===== config.mk =====
export PLATFORM = ihp-sg13g2
export DESIGN_NAME = instr_sequencer
export DESIGN_NICKNAME = d
export VERILOG_FILES = /design/src/rtl/instr_sequencer.sv
export SDC_FILE = /design/constraint.sdc
export NUM_CORES = 1
export LEC_CHECK = 0
export ABC_AREA = 1
export BUFFER_PORTS_ARGS = -buffer_cell sg13g2_buf_2
export CAP_MARGIN = 15
export CORE_MARGIN = 24
export CORE_UTILIZATION = 50
export CTS_BUF_LIST = sg13g2_buf_16
export DETAILED_ROUTE_END_ITERATION = 16
export PLACE_DENSITY = 0.78
export SLEW_MARGIN = 40
export SYNTH_ARGS = -nofsm -noshare
export SYNTH_HDL_FRONTEND = slang
export SYNTH_SLANG_ARGS = --single-unit

===== constraint.sdc =====
create_clock -name clk -period 1.6 [get_ports clk]
set_input_delay 0.16 -clock clk [delete_from_list [all_inputs] [get_ports clk]]
set_output_delay 0.16 -clock clk [all_outputs]
set_load 0.05 [all_outputs]

===== src/rtl/instr_sequencer.sv =====
// -----------------------------------------------------------------------------
// instr_sequencer
//
// Multi-cycle FETCH / DECODE / EXEC / WB controller for the 8-bit datapath.
// Fetches one instruction at a time from instruction memory, drives the
// 2-entry x 8-bit register file and holds the PC and zero flag.
//
// Instruction word: [7:6] op, [5] rd, [4] rs, [3:0] imm4
//   00 ADD  rd = rd + rs          01 SUB  rd = rd - rs
//   10 LDI  rd = {4'h0, imm4}     11 JZ   if Z: PC = {2'b00, [5:0]}
//   8'hFF   HALT (terminal until rst)
//
// Ports:
//   clk, rst          clock; synchronous active-high reset
//   imem_req/addr     fetch request and address (address = PC)
//   imem_valid/data   instruction return; only looked at in FETCH
//   rf_read_reg1/2    register file read selects
//   rf_read_data1/2   register file combinational read data
//   rf_reg_write      register file write enable (WB state only)
//   rf_write_reg/data register file write select / data
//   zero_flag         Z from the last ADD/SUB/LDI
//   halted            high while in HALT
//   fetch_err         sticky fetch timeout flag
//
// Build option: define IMEM_TIMEOUT_EN to enable the fetch wait counter.
// After TIMEOUT_CYCLES consecutive FETCH cycles without imem_valid the
// sequencer sets fetch_err and halts. Without the macro FETCH waits forever
// and fetch_err is tied low.
// -----------------------------------------------------------------------------
module instr_sequencer #(
   parameter logic [7:0] PC_RESET       = 8'h00,
   parameter int         TIMEOUT_CYCLES = 15
) (
   input  logic       clk,
   input  logic       rst,
   output logic       imem_req,
   output logic [7:0] imem_addr,
   input  logic       imem_valid,
   input  logic [7:0] imem_data,
   output logic       rf_read_reg1,
   output logic       rf_read_reg2,
   output logic       rf_reg_write,
   output logic       rf_write_reg,
   output logic [7:0] rf_write_data,
   input  logic [7:0] rf_read_data1,
   input  logic [7:0] rf_read_data2,
   output logic       zero_flag,
   output logic       halted,
   output logic       fetch_err
);

   typedef enum logic [2:0] {
      S_FETCH  = 3'd0,
      S_DECODE = 3'd1,
      S_EXEC   = 3'd2,
      S_WB     = 3'd3,
      S_HALT   = 3'd4
   } state_t;

   if (TIMEOUT_CYCLES < 1) begin : g_bad_timeout
      $error("instr_sequencer: TIMEOUT_CYCLES must be at least 1");
   end

   state_t     r_state, w_state_nxt;
   logic [7:0] r_pc, w_pc_nxt;
   logic [7:0] r_ir, w_ir_nxt;
   logic [7:0] r_result, w_result_nxt;
   logic       r_zero, w_zero_nxt;

   logic       w_is_jz;
   logic       w_is_halt;
   logic [7:0] w_alu;

   // Result for ADD/SUB/LDI; carry and borrow are discarded (modulo 256).
   function automatic logic [7:0] f_alu(input logic [7:0] ir,
                                        input logic [7:0] a,
                                        input logic [7:0] b);
      logic [7:0] res;
      case (ir[7:6])
         2'b00:   res = a + b;
         2'b01:   res = a - b;
         default: res = {4'h0, ir[3:0]};
      endcase
      return res;
   endfunction

   assign w_is_halt = (r_ir[7:6] == 2'b11) && (r_ir[5:0] == 6'h3F);
   assign w_is_jz   = (r_ir[7:6] == 2'b11) && !w_is_halt;
   assign w_alu     = f_alu(r_ir, rf_read_data1, rf_read_data2);

`ifdef IMEM_TIMEOUT_EN
   localparam int CNT_W = ($clog2(TIMEOUT_CYCLES + 1) < 4) ? 4 : $clog2(TIMEOUT_CYCLES + 1);
   logic [CNT_W-1:0] r_wait_cnt, w_wait_cnt_nxt;
   logic             r_fetch_err, w_fetch_err_nxt;
`endif

   // Next-state, datapath next values and outputs
   always_comb begin
      w_state_nxt   = r_state;
      w_pc_nxt      = r_pc;
      w_ir_nxt      = r_ir;
      w_result_nxt  = r_result;
      w_zero_nxt    = r_zero;
      imem_req      = 1'b0;
      rf_read_reg1  = 1'b0;
      rf_read_reg2  = 1'b0;
      rf_reg_write  = 1'b0;
      rf_write_reg  = 1'b0;
      rf_write_data = 8'h00;
`ifdef IMEM_TIMEOUT_EN
      w_wait_cnt_nxt  = r_wait_cnt;
      w_fetch_err_nxt = r_fetch_err;
`endif

      case (r_state)
         S_FETCH: begin
            imem_req = 1'b1;
            if (imem_valid) begin
               w_ir_nxt    = imem_data;
               w_pc_nxt    = r_pc + 8'd1;
               w_state_nxt = S_DECODE;
            end
`ifdef IMEM_TIMEOUT_EN
            // The count of stalled cycles already taken includes this one
            // when it equals TIMEOUT_CYCLES-1.
            else if (r_wait_cnt == CNT_W'(TIMEOUT_CYCLES - 1)) begin
               w_fetch_err_nxt = 1'b1;
               w_state_nxt     = S_HALT;
            end else begin
               w_wait_cnt_nxt = r_wait_cnt + 1'b1;
            end
`endif
         end
         S_DECODE: begin
            rf_read_reg1 = r_ir[5];
            rf_read_reg2 = r_ir[4];
            if (w_is_halt) begin
               w_state_nxt = S_HALT;
            end else if (w_is_jz) begin
               if (r_zero) begin
                  w_pc_nxt = {2'b00, r_ir[5:0]};
               end
               w_state_nxt = S_FETCH;
            end else begin
               w_state_nxt = S_EXEC;
            end
         end
         S_EXEC: begin
            rf_read_reg1 = r_ir[5];
            rf_read_reg2 = r_ir[4];
            w_result_nxt = w_alu;
            w_zero_nxt   = (w_alu == 8'h00);
            w_state_nxt  = S_WB;
         end
         S_WB: begin
            rf_read_reg1  = r_ir[5];
            rf_reg_write  = 1'b1;
            rf_write_reg  = r_ir[5];
            rf_write_data = r_result;
            w_state_nxt   = S_FETCH;
         end
         S_HALT: begin
            w_state_nxt = S_HALT;
         end
         default: begin
            w_state_nxt = S_FETCH;
         end
      endcase

`ifdef IMEM_TIMEOUT_EN
      // Holding the counter at zero outside FETCH clears it on every entry.
      if (r_state != S_FETCH) begin
         w_wait_cnt_nxt = '0;
      end
`endif

      // While reset is held the outputs already show the post-reset view,
      // so no writeback can leak out of an interrupted instruction.
      if (rst) begin
         imem_req      = 1'b1;
         rf_read_reg1  = 1'b0;
         rf_read_reg2  = 1'b0;
         rf_reg_write  = 1'b0;
         rf_write_reg  = 1'b0;
         rf_write_data = 8'h00;
      end
   end

   always_ff @(posedge clk) begin
      if (rst) begin
         r_state  <= S_FETCH;
         r_pc     <= PC_RESET;
         r_ir     <= 8'h00;
         r_result <= 8'h00;
         r_zero   <= 1'b0;
`ifdef IMEM_TIMEOUT_EN
         r_wait_cnt  <= '0;
         r_fetch_err <= 1'b0;
`endif
      end else begin
         r_state  <= w_state_nxt;
         r_pc     <= w_pc_nxt;
         r_ir     <= w_ir_nxt;
         r_result <= w_result_nxt;
         r_zero   <= w_zero_nxt;
`ifdef IMEM_TIMEOUT_EN
         r_wait_cnt  <= w_wait_cnt_nxt;
         r_fetch_err <= w_fetch_err_nxt;
`endif
      end
   end

   assign imem_addr = rst ? PC_RESET : r_pc;
   assign zero_flag = r_zero;
   assign halted    = (r_state == S_HALT);

`ifdef IMEM_TIMEOUT_EN
   assign fetch_err = r_fetch_err;
`else
   assign fetch_err = 1'b0;
`endif

endmodule


==> results of run 1 <==
==> metrics by stage <==
| stage | hold WS, ns | TNS, ns | std cells | total power [mW] |
|---|---|---|---|---|
| 2_1_floorplan | 0.259 | 0 | 295 | 1.36 |
| 3_3_place_gp | 0.276 | 0 | 351 | 1.44 |
| 3_5_place_dp | 0.297 | -0.0511 | 351 | 1.45 |
| 4_1_cts | 0.188 | 0 | 356 | 2.10 |
| 5_1_grt | 0.201 | -0.278 | 363 | 2.21 |
| 6_report | 0.196 | 0 | 363 | 2.12 |
==> critical path: stages, from the launching register on <==
cell and delay (ns):
dfrbpq_2 0.21, inv_8 0.03, nand2_2 0.06, nand2_2 0.05, xnor2_1 0.12, xnor2_1 0.15, o21ai_1 0.15, nand2_1 0.08
nand2_2 0.05, nand2_2 0.06, buf_1 0.08, nand2_1 0.03, nor2b_1 0.04, inv_2 0.04, nand2_2 0.04, nor2_2 0.05
nand2_1 0.06, nor2b_2 0.06, nand2_2 0.06, a21oi_2 0.05
==> final cells by class <==
cell class / count / area [µm²]
clock buffers: 5 / 227
inverters: 39 / 230
repair buffers: 71 / 604
tie cells: 29 / 210
flip-flops and latches: 28 / 1380
multi-input cells: 191 / 1780
fillers: 364 / 2160
==> where the power goes <==
| part | internal [mW] | switching [mW] |
|---|---|---|
| registers | 1.03 | 0.0276 |
| clock network | 0.455 | 0.191 |
| logic | 0.160 | 0.252 |
| total | 1.65 | 0.471 |
==> how the worst max path moves through the flow <==
stage,start,to,slack (ns),cells past startpoint
floorplan,r_ir[7],zero_flag,0.06,18
global placement,rf_read_data2[1],zero_flag,0.008,17
detailed placement,rf_read_data2[1],r_result[7],-0.03,16
CTS,r_ir[7],zero_flag,0.01,17
global route,r_ir[7],r_result[7],-0.15,16
finish,r_ir[7],zero_flag,0.008,19
==> cells by family (layout without fill, tap and decap cells) <==
logic type	after synthesis	in the layout	share of synthesized area
other	2	29	0.00418
AOI/OAI and AO/OA	64	64	0.172
xor gates and xnor gates	12	12	0.0502
buffers and inverters	47	115	0.0936
and+or+nand+nor	115	115	0.285
DFF	28	28	0.395
==> synthesized netlist by cell type, drive strengths merged <==
library cell / n / area, µm²
nand3: 9 / 81.6
buf: 8 / 96.2
a221oi: 2 / 29.0
inv: 39 / 229
o21ai: 30 / 272
nor4: 3 / 32.7
tielo: 1 / 7.26
tiehi: 1 / 7.26
and2: 4 / 36.3
nand2b: 4 / 36.3
dfrbpq: 28 / 1370
or2: 2 / 18.1
xor2: 4 / 58.1
nand4: 2 / 21.8
a21oi: 32 / 296
nor3: 11 / 107
xnor2: 8 / 116
nand2: 43 / 352
nor2: 23 / 171
nor2b: 14 / 131
==> state kept, by name, indices dropped and copies added (netlist names) <==
signal and cells:
zero_flag 1, r_state 3, r_ir 8, r_result 8
r_pc 8
==> repair_timing <==
item                                    4_1_cts  5_1_grt
endpoints found under the setup margin        2        4
gates cloned                                  0        0
setup buffers                                 0        7
pin swaps                                     2        8
hold endpoints to repair                      0        0
gates resized for setup                       2        4
==> layer usage <==
metal	routed length (µm)	track usage	up-vias	part of all wire
Metal3	3270	0.0924	21	0.45
Metal4	155	0	0	0.021
Metal1	-	-	1047	-
Metal5	0	0	-	0
Metal2	3870	0.139	798	0.53
==> impl_metrics.toml, run 1 <==
[critical_path]
worstPathRequired_ns = 1.61
endpoint_kind = "flip-flop"
reg2reg_from = "r_ir[7]"
rrSetupSlack_ns = 0.008
timing.rr.end = "zero_flag"
crit_type = "flip-flop to flip-flop"
ff2ff_path_depth = 19
critPathArrivalTime_ns = 1.60
crit_path_start_kind = "flip-flop"
cp_max_fo = 5

[clocking]
clkTransAtPathRegs_ns = 0.02
cts_tree = "built"
clkLatencyLatePin_ns = 0.13
clockBufferDepth = 2
cts_buffers = 5
clkSinkCount = 28
cts_hold_buf = 0
cts_root_buffer = "buf_16"
htree_levels = 2

[routing]
drt-pass1-iter-count = 4
num_vias = 1866
drt_wl_total_um = 7290
dr.first_iter.drc_count = 100
wire_per_inst_um = 20.1
postRouteAntennaNets = 0
drc = 0
viasPerCell = 5.14

[floorplanning]
rows = 21
die_h_um = 131
pin_count = 51
core-area_mm2 = 0.00659
die_width_um = 131
die_area_mm2 = 0.0172
start_util = 0.526
taps = 0

[min_path]
hold_class = "primary input to flip-flop"
hp-start = "imem_data[6]"
min_to = "r_ir[6]"
min_path_cells = 3

[finish]
nets = 392
n_antenna_cell = 0
syn2layout_area_growth_pct = 27.7
layout_common_cells = "buf_2 (49), inv_1 (35), nand2_1 (31)"
fin_area_mm2 = 0.00443
drive_above_1_share = 0.218
final_common_cell = "buf_2"
finalCoreUtilization = 0.672

[timing]
drv_slew = 0
setup_viol = 0
hold_viol = 0
postLayoutSetupSlackWorst_ns = 0.00791
tightest_slew_ns = 0.208
maxSlewHeadroom = 0.917
layout_worst_path_cycle_share = 0.995
max_freq_mhz = 628
clock_skew_ns = 0.00131
rsz0062_at_grt = "true"
drv_fanout = 0
period_minus_slack_ns = 1.59

[global_route]
antenna_found_initial = 0
grt_max_degree = 9
grt_pass1_wl_um = 11300
grt_usage = 0.0567
grt_pass1_vias = 1894
overflow = 0

[synthesis]
synth_area_per_cell_um2 = 12.9
ys_seq_elements = 28
ys_seq_area_frac = 0.395
syn-cell-area_mm2 = 0.00347
synthCells = 268
synth_cell_types = 28
yosysWarnings = 1

[place]
gp_congestion = 0.528
place_ws_ns = -0.0264
dp_hpwl_um = 6000
port_buffers = 49
place_area_mm2 = 0.00413

[power]
p_leak_nw = 156
vdd_ir_drop_max_mv = 3.80
power_per_cell_area_mw_per_mm2 = 478

[outcome]
status = "completed"

[job]
drv_cap = 0
(Power assumes the default switching activity.)
==> run 2, diff against run 1 <==
==> constraint.sdc (replaced) <==
create_clock -name clk -period 1.6 [get_ports clk]
set_input_delay 0.4 -clock clk [delete_from_list [all_inputs] [get_ports clk]]
set_output_delay 0.4 -clock clk [all_outputs]
set_load 0.05 [all_outputs]
==> run 2 against run 1 <==
The run now ends with negative setup slack unresolved. Hold slack better by 0.088 ns. Sequential share of layout area down 2.2 points. Setup slack worse by 0.050 ns. Global-route usage about the same. Non-clock buffer count up 27. First-iteration DRC count down 42%. Register-to-register slack about the same. Critical endpoint unchanged.
==> impl_metrics.toml, run 2 (synthesized netlist as in run 1, its figures left out) <==
[timing]
max_freq_mhz = 609
drv_fanout = 0
maxSlewHeadroom = 0.927
rsz0062_at_grt = "true"
drv_slew = 0
hold_viol = 0
postLayoutSetupSlackWorst_ns = -0.0426
period_minus_slack_ns = 1.64
setup_viol = 2
tightest_slew_ns = 0.182
clock_skew_ns = 0.00200
layout_worst_path_cycle_share = 1.03

[floorplanning]
core-area_mm2 = 0.00659
taps = 0
pin_count = 51
die_h_um = 131
rows = 21
start_util = 0.526
die_width_um = 131
die_area_mm2 = 0.0172

[global_route]
grt_pass1_vias = 2032
grt_max_degree = 9
antenna_found_initial = 0
grt_usage = 0.0567
grt_pass1_wl_um = 11400
overflow = 0

[finish]
drive_above_1_share = 0.251
top_regs = "r_ir: 8 flops, r_pc: 8 flops, r_result: 8 flops"
layout_common_cells = "buf_2 (49), buf_1 (46), inv_1 (31)"
final_common_cell = "buf_2"
n_antenna_cell = 0
fillers = 321
nets = 419
syn2layout_area_growth_pct = 37.5

[clocking]
cts_hold_buf = 0
clkTransAtPathRegs_ns = 0.02
cts_buffers = 5
htree_levels = 2
clkLatencyLatePin_ns = 0.14
clkSinkCount = 28
clockBufferDepth = 2
cts_root_buffer = "buf_16"
cts_tree = "built"

[critical_path]
endpoint_kind = "flip-flop"
reg2reg_from = "r_ir[7]"
rrSetupSlack_ns = 0.02
ff2ff_path_depth = 17
timing.rr.end = "zero_flag"
crit_type = "primary input to flip-flop"
crit_path_start_kind = "primary input"
cp_max_fo = 3
worstPathRequired_ns = 1.61
critPathArrivalTime_ns = 1.66

[routing]
viasPerCell = 5.07
wire_per_inst_um = 18.6
dr.first_iter.drc_count = 58
drt-pass1-iter-count = 4
drc = 0
drt_wl_total_um = 7260
num_vias = 1979
postRouteAntennaNets = 0

[min_path]
hold_class = "flip-flop to flip-flop"
min_path_cells = 2
hp-start = "r_pc[6]"
min_to = "r_pc[6]"

[job]
drv_cap = 0

[place]
dp_hpwl_um = 5910
place_ws_ns = -0.185
gp_congestion = 0.513
port_buffers = 49

[power]
power_per_cell_area_mw_per_mm2 = 455
p_seq_frac = 0.486
vdd_ir_drop_max_mv = 3.28
power.total_mw = 2.17
p_clk_frac = 0.297
netSwitchingPower_mw = 0.480
p_comb_frac = 0.217
p_leak_nw = 145
p_int_mw = 1.69
switching_share = 0.221

[outcome]
status = "finished, violations left"
violations = "negative setup slack"
## run 2: changes by cell type in the layout (fill, tap and decap cells not counted), sizes merged
cell | before | now
buf | 76 | 103
## run 2: power groups by stage
| stage | sequential [mW] | clock (mW) | combinational, mW |
|---|---|---|---|
| 2_1_floorplan | 1.05 | 0 | 0.314 |
| 3_3_place_gp | 1.06 | 0 | 0.420 |
| 3_5_place_dp | 1.06 | 0 | 0.429 |
| 4_1_cts | 1.06 | 0.651 | 0.439 |
| 5_1_grt | 1.06 | 0.675 | 0.527 |
| 6_report | 1.06 | 0.644 | 0.471 |
## run 2: timing repair
| item | 4_1_cts | 5_1_grt |
|---|---|---|
| setup buffers | 1 | 9 |
| resized for setup | 5 | 13 |
| pin swaps | 8 | 19 |
| setup endpoints to repair | 2 | 7 |
## run 2: layout make-up
| type | count | area, µm² | share of cell area |
|---|---|---|---|
| Tie cell | 29 | 210 | 0.0441 |
| Clock buffer | 5 | 227 | 0.0475 |
| Inverter | 39 | 252 | 0.0529 |
| Timing Repair Buffer | 98 | 871 | 0.183 |
| Multi-Input combinational cell | 191 | 1840 | 0.385 |
| Sequential cell | 28 | 1370 | 0.288 |
## run 2: how the worst max path moves through the flow
stage	startpoint	end	slack [ns]	depth (start not counted)
5_1_grt	rf_read_data2[0]	zero_flag	-0.18	17
3_3_place_gp	rf_read_data2[0]	zero_flag	-0.12	17
4_1_cts	rf_read_data2[0]	zero_flag	0.002	19
3_5_place_dp	rf_read_data2[0]	zero_flag	-0.18	17
2_1_floorplan	rst	rf_write_data[0]	-0.16	4
6_report	rf_read_data2[0]	zero_flag	-0.04	17
## run 2: stage by stage
stage          instances  TNS, ns  instance area [µm²]   util  hold WS, ns
2_1_floorplan        295    -1.39                 3760      -        0.262
3_3_place_gp         376   -0.297                 4360  0.661        0.274
3_5_place_dp         376   -0.503                 4360  0.661        0.281
4_1_cts              382        0                 4620  0.700        0.287
5_1_grt              390   -0.504                 4770  0.724        0.307
6_report             390  -0.0697                 4770  0.724        0.284
## run 2: worst max-delay path, cell delays in order
cell and delay, ns:
buf_16 0.05, buf_1 0.06, nand3_1 0.13, nand3_1 0.09, a21oi_2 0.07, o21ai_1 0.15
nand2_1 0.09, nand2_2 0.04, nand2_2 0.05, nand2_2 0.05, nand2_2 0.06, nand2_2 0.04
nand2_2 0.06, nand3_1 0.06, nand3_1 0.13, nand2_2 0.06, a21oi_2 0.05
## run 2: metal layers
metal / vias up / global-route usage / wire length [µm]
Metal4: 2 / 0.00132 / 184
Metal2: 832 / 0.137 / 3860
Metal5: - / 0 / 12
Metal3: 39 / 0.0936 / 3200
Metal1: 1106 / - / -
==> run 3, diff against run 2 <==
BUFFER_PORTS_ARGS = -buffer_cell sg13g2_buf_1   (was -buffer_cell sg13g2_buf_2)
MAX_ROUTING_LAYER = Metal4   (was default)
==> run 3 against run 2 <==
Largest cell class unchanged. Highest routed layer is now Metal4. Routed wire length rose by 5.9%. Register-to-register slack got worse by 0.07 ns. Setup slack got worse by 0.058 ns. Via count rose by 1.8%. Sequential cell count did not move. Global-route usage rose by 2.6 points. Largest power group unchanged. Power rose by 0.95%. Sequential power barely moved. Clock-buffer cell count did not move. First-iteration DRC count rose by 34%. The flow still finishes with violations (negative setup slack).
==> impl_metrics.toml, run 3 (synthesized netlist as in run 1, its figures left out) <==
[power]
vdd_ir_drop_max_mv = 5.52
power.total_mw = 2.19
p_leak_nw = 137
power_per_cell_area_mw_per_mm2 = 440

[critical_path]
critPathSlowestCell = "xnor2_1"
crit_path_max_incr_delay_ns = 0.14
crit_path_start_kind = "primary input"
cp_common_cell = "nand2_2"
critPathArrivalTime_ns = 1.71
rrSetupSlack_ns = -0.05
timing.rr.end = "zero_flag"
crit_type = "primary input to flip-flop"
cp_max_fo = 3
worstPathRequired_ns = 1.61
reg2reg_from = "r_ir[7]"
ff2ff_path_depth = 18
endpoint_kind = "flip-flop"
cp_cell_sequence = "buf_16, inv_4, nand2_2, nand2_2, xnor2_1, xnor2_1, o21ai_1, nand2_1, nand2_2, buf_1, or2_1, nor2b_1, inv_2, nand2_2, nor2_2, nand2_2, nor2b_2, nand2_2, a21oi_2"

[place]
gp_congestion = 0.633
port_buffers = 49
dp_hpwl_um = 6170
placed_cells = 377

[finish]
layout_common_cells = "buf_1 (82), inv_1 (31), o21ai_1 (30)"
drive_above_1_share = 0.170
top_regs = "r_ir: 8 flops, r_pc: 8 flops, r_result: 8 flops"
n_antenna_cell = 0
final_common_cell = "buf_1"
nets = 422
syn2layout_area_growth_pct = 43.6
instances_no_fill = 393

[floorplanning]
start_util = 0.526
die_h_um = 131
die_area_mm2 = 0.0172
pin_count = 51
taps = 0
die_width_um = 131
core-area_mm2 = 0.00659
rows = 21

[clocking]
clkTransAtPathRegs_ns = 0.02
cts_hold_buf = 0
cts_tree = "built"
htree_levels = 2
cts_root_buffer = "buf_16"
clkLatencyLatePin_ns = 0.14
clkSinkCount = 28
cts_buffers = 5
clockBufferDepth = 2

[routing]
wire_per_inst_um = 19.6
drc = 0
metal3_wirelength_um = 3250
drt-pass1-iter-count = 4
metal2_length_um = 4110
num_vias = 2014
drt_wl_total_um = 7680
top_layer = "Metal4"
postRouteAntennaNets = 0
viasPerCell = 5.12
wl_metal4_um = 320
dr.first_iter.drc_count = 78

[timing]
period_minus_slack_ns = 1.70
postLayoutSetupSlackWorst_ns = -0.101
hold_viol = 0
clock_skew_ns = 0.00207
setup_viol = 3
holdWs_ns = 0.287
rsz0062_at_grt = "true"
drv_slew = 0
layout_worst_path_cycle_share = 1.06
tightest_slew_ns = 0.229
max_freq_mhz = 588
drv_fanout = 0
maxSlewHeadroom = 0.909
setup_tns_ns = -0.143

[outcome]
violations = "negative setup slack"
status = "finished, violations left"

[global_route]
antenna_found_initial = 0
grt_max_degree = 9
grt_usage = 0.0831
overflow = 0
grt_pass1_wl_um = 11900
grt_pass1_vias = 1980

[min_path]
hp-start = "r_pc[6]"
min_path_cells = 2
min_to = "r_pc[6]"
hold_class = "flip-flop to flip-flop"

[job]
drv_cap = 0
[run 3: cell count changes in the layout (fill, tap and decap cells not counted), sizes merged]
cell	before	now
buf	103	106
[run 3: how the worst max path moves through the flow]
stage | startpoint | end | slack [ns] | depth (start not counted)
5_1_grt | rf_read_data2[1] | zero_flag | -0.23 | 18
3_5_place_dp | rf_read_data2[0] | zero_flag | -0.22 | 17
4_1_cts | rf_read_data2[2] | zero_flag | 0.0008 | 13
6_report | rf_read_data2[1] | zero_flag | -0.10 | 19
2_1_floorplan | rst | rf_write_data[0] | -0.16 | 4
3_3_place_gp | rf_read_data2[0] | zero_flag | -0.12 | 17
[run 3: timing repair]
item                                    in CTS  in global routing
endpoints found under the setup margin       3                  5
pin swaps                                   10                 18
setup buffers                                5                  9
resized for setup                           12                 12
[run 3: per-layer routing]
metal | GRT usage | vias up
Metal2 | 0.150 | 838
Metal4 | 0.00106 | 0
Metal5 | - | -
Metal1 | - | 1115
Metal3 | 0.0946 | 61
[run 3: power by group]
part           switching, mW  internal [mW]
logic                  0.275          0.215
clock network          0.190          0.455
registers             0.0271           1.03
total                  0.492           1.70
[run 3: through the flow]
stage	worst slack (ns)	utilization	instance area [µm²]
6_report	-0.101	0.756	4980
5_1_grt	-0.232	0.756	4980
4_1_cts	0.000831	0.733	4830
3_5_place_dp	-0.223	0.681	4490
3_3_place_gp	-0.115	0.681	4490
2_1_floorplan	-0.155	-	3760
[run 3: layout make-up]
type | instances | area [µm²]
Fill cell | 308 | 1610
Tie cell | 29 | 210
Sequential cell | 28 | 1370
Multi-Input combinational cell | 191 | 1850
Inverter | 39 | 245
Timing Repair Buffer | 101 | 1080
Clock buffer | 5 | 227
[run 3: worst max-delay path, delay by kind of cell]
family	cells	cell delay (ns)
simple gates	11	0.70
xor+xnor	2	0.27
buf+inv	4	0.20
compound gates	2	0.17
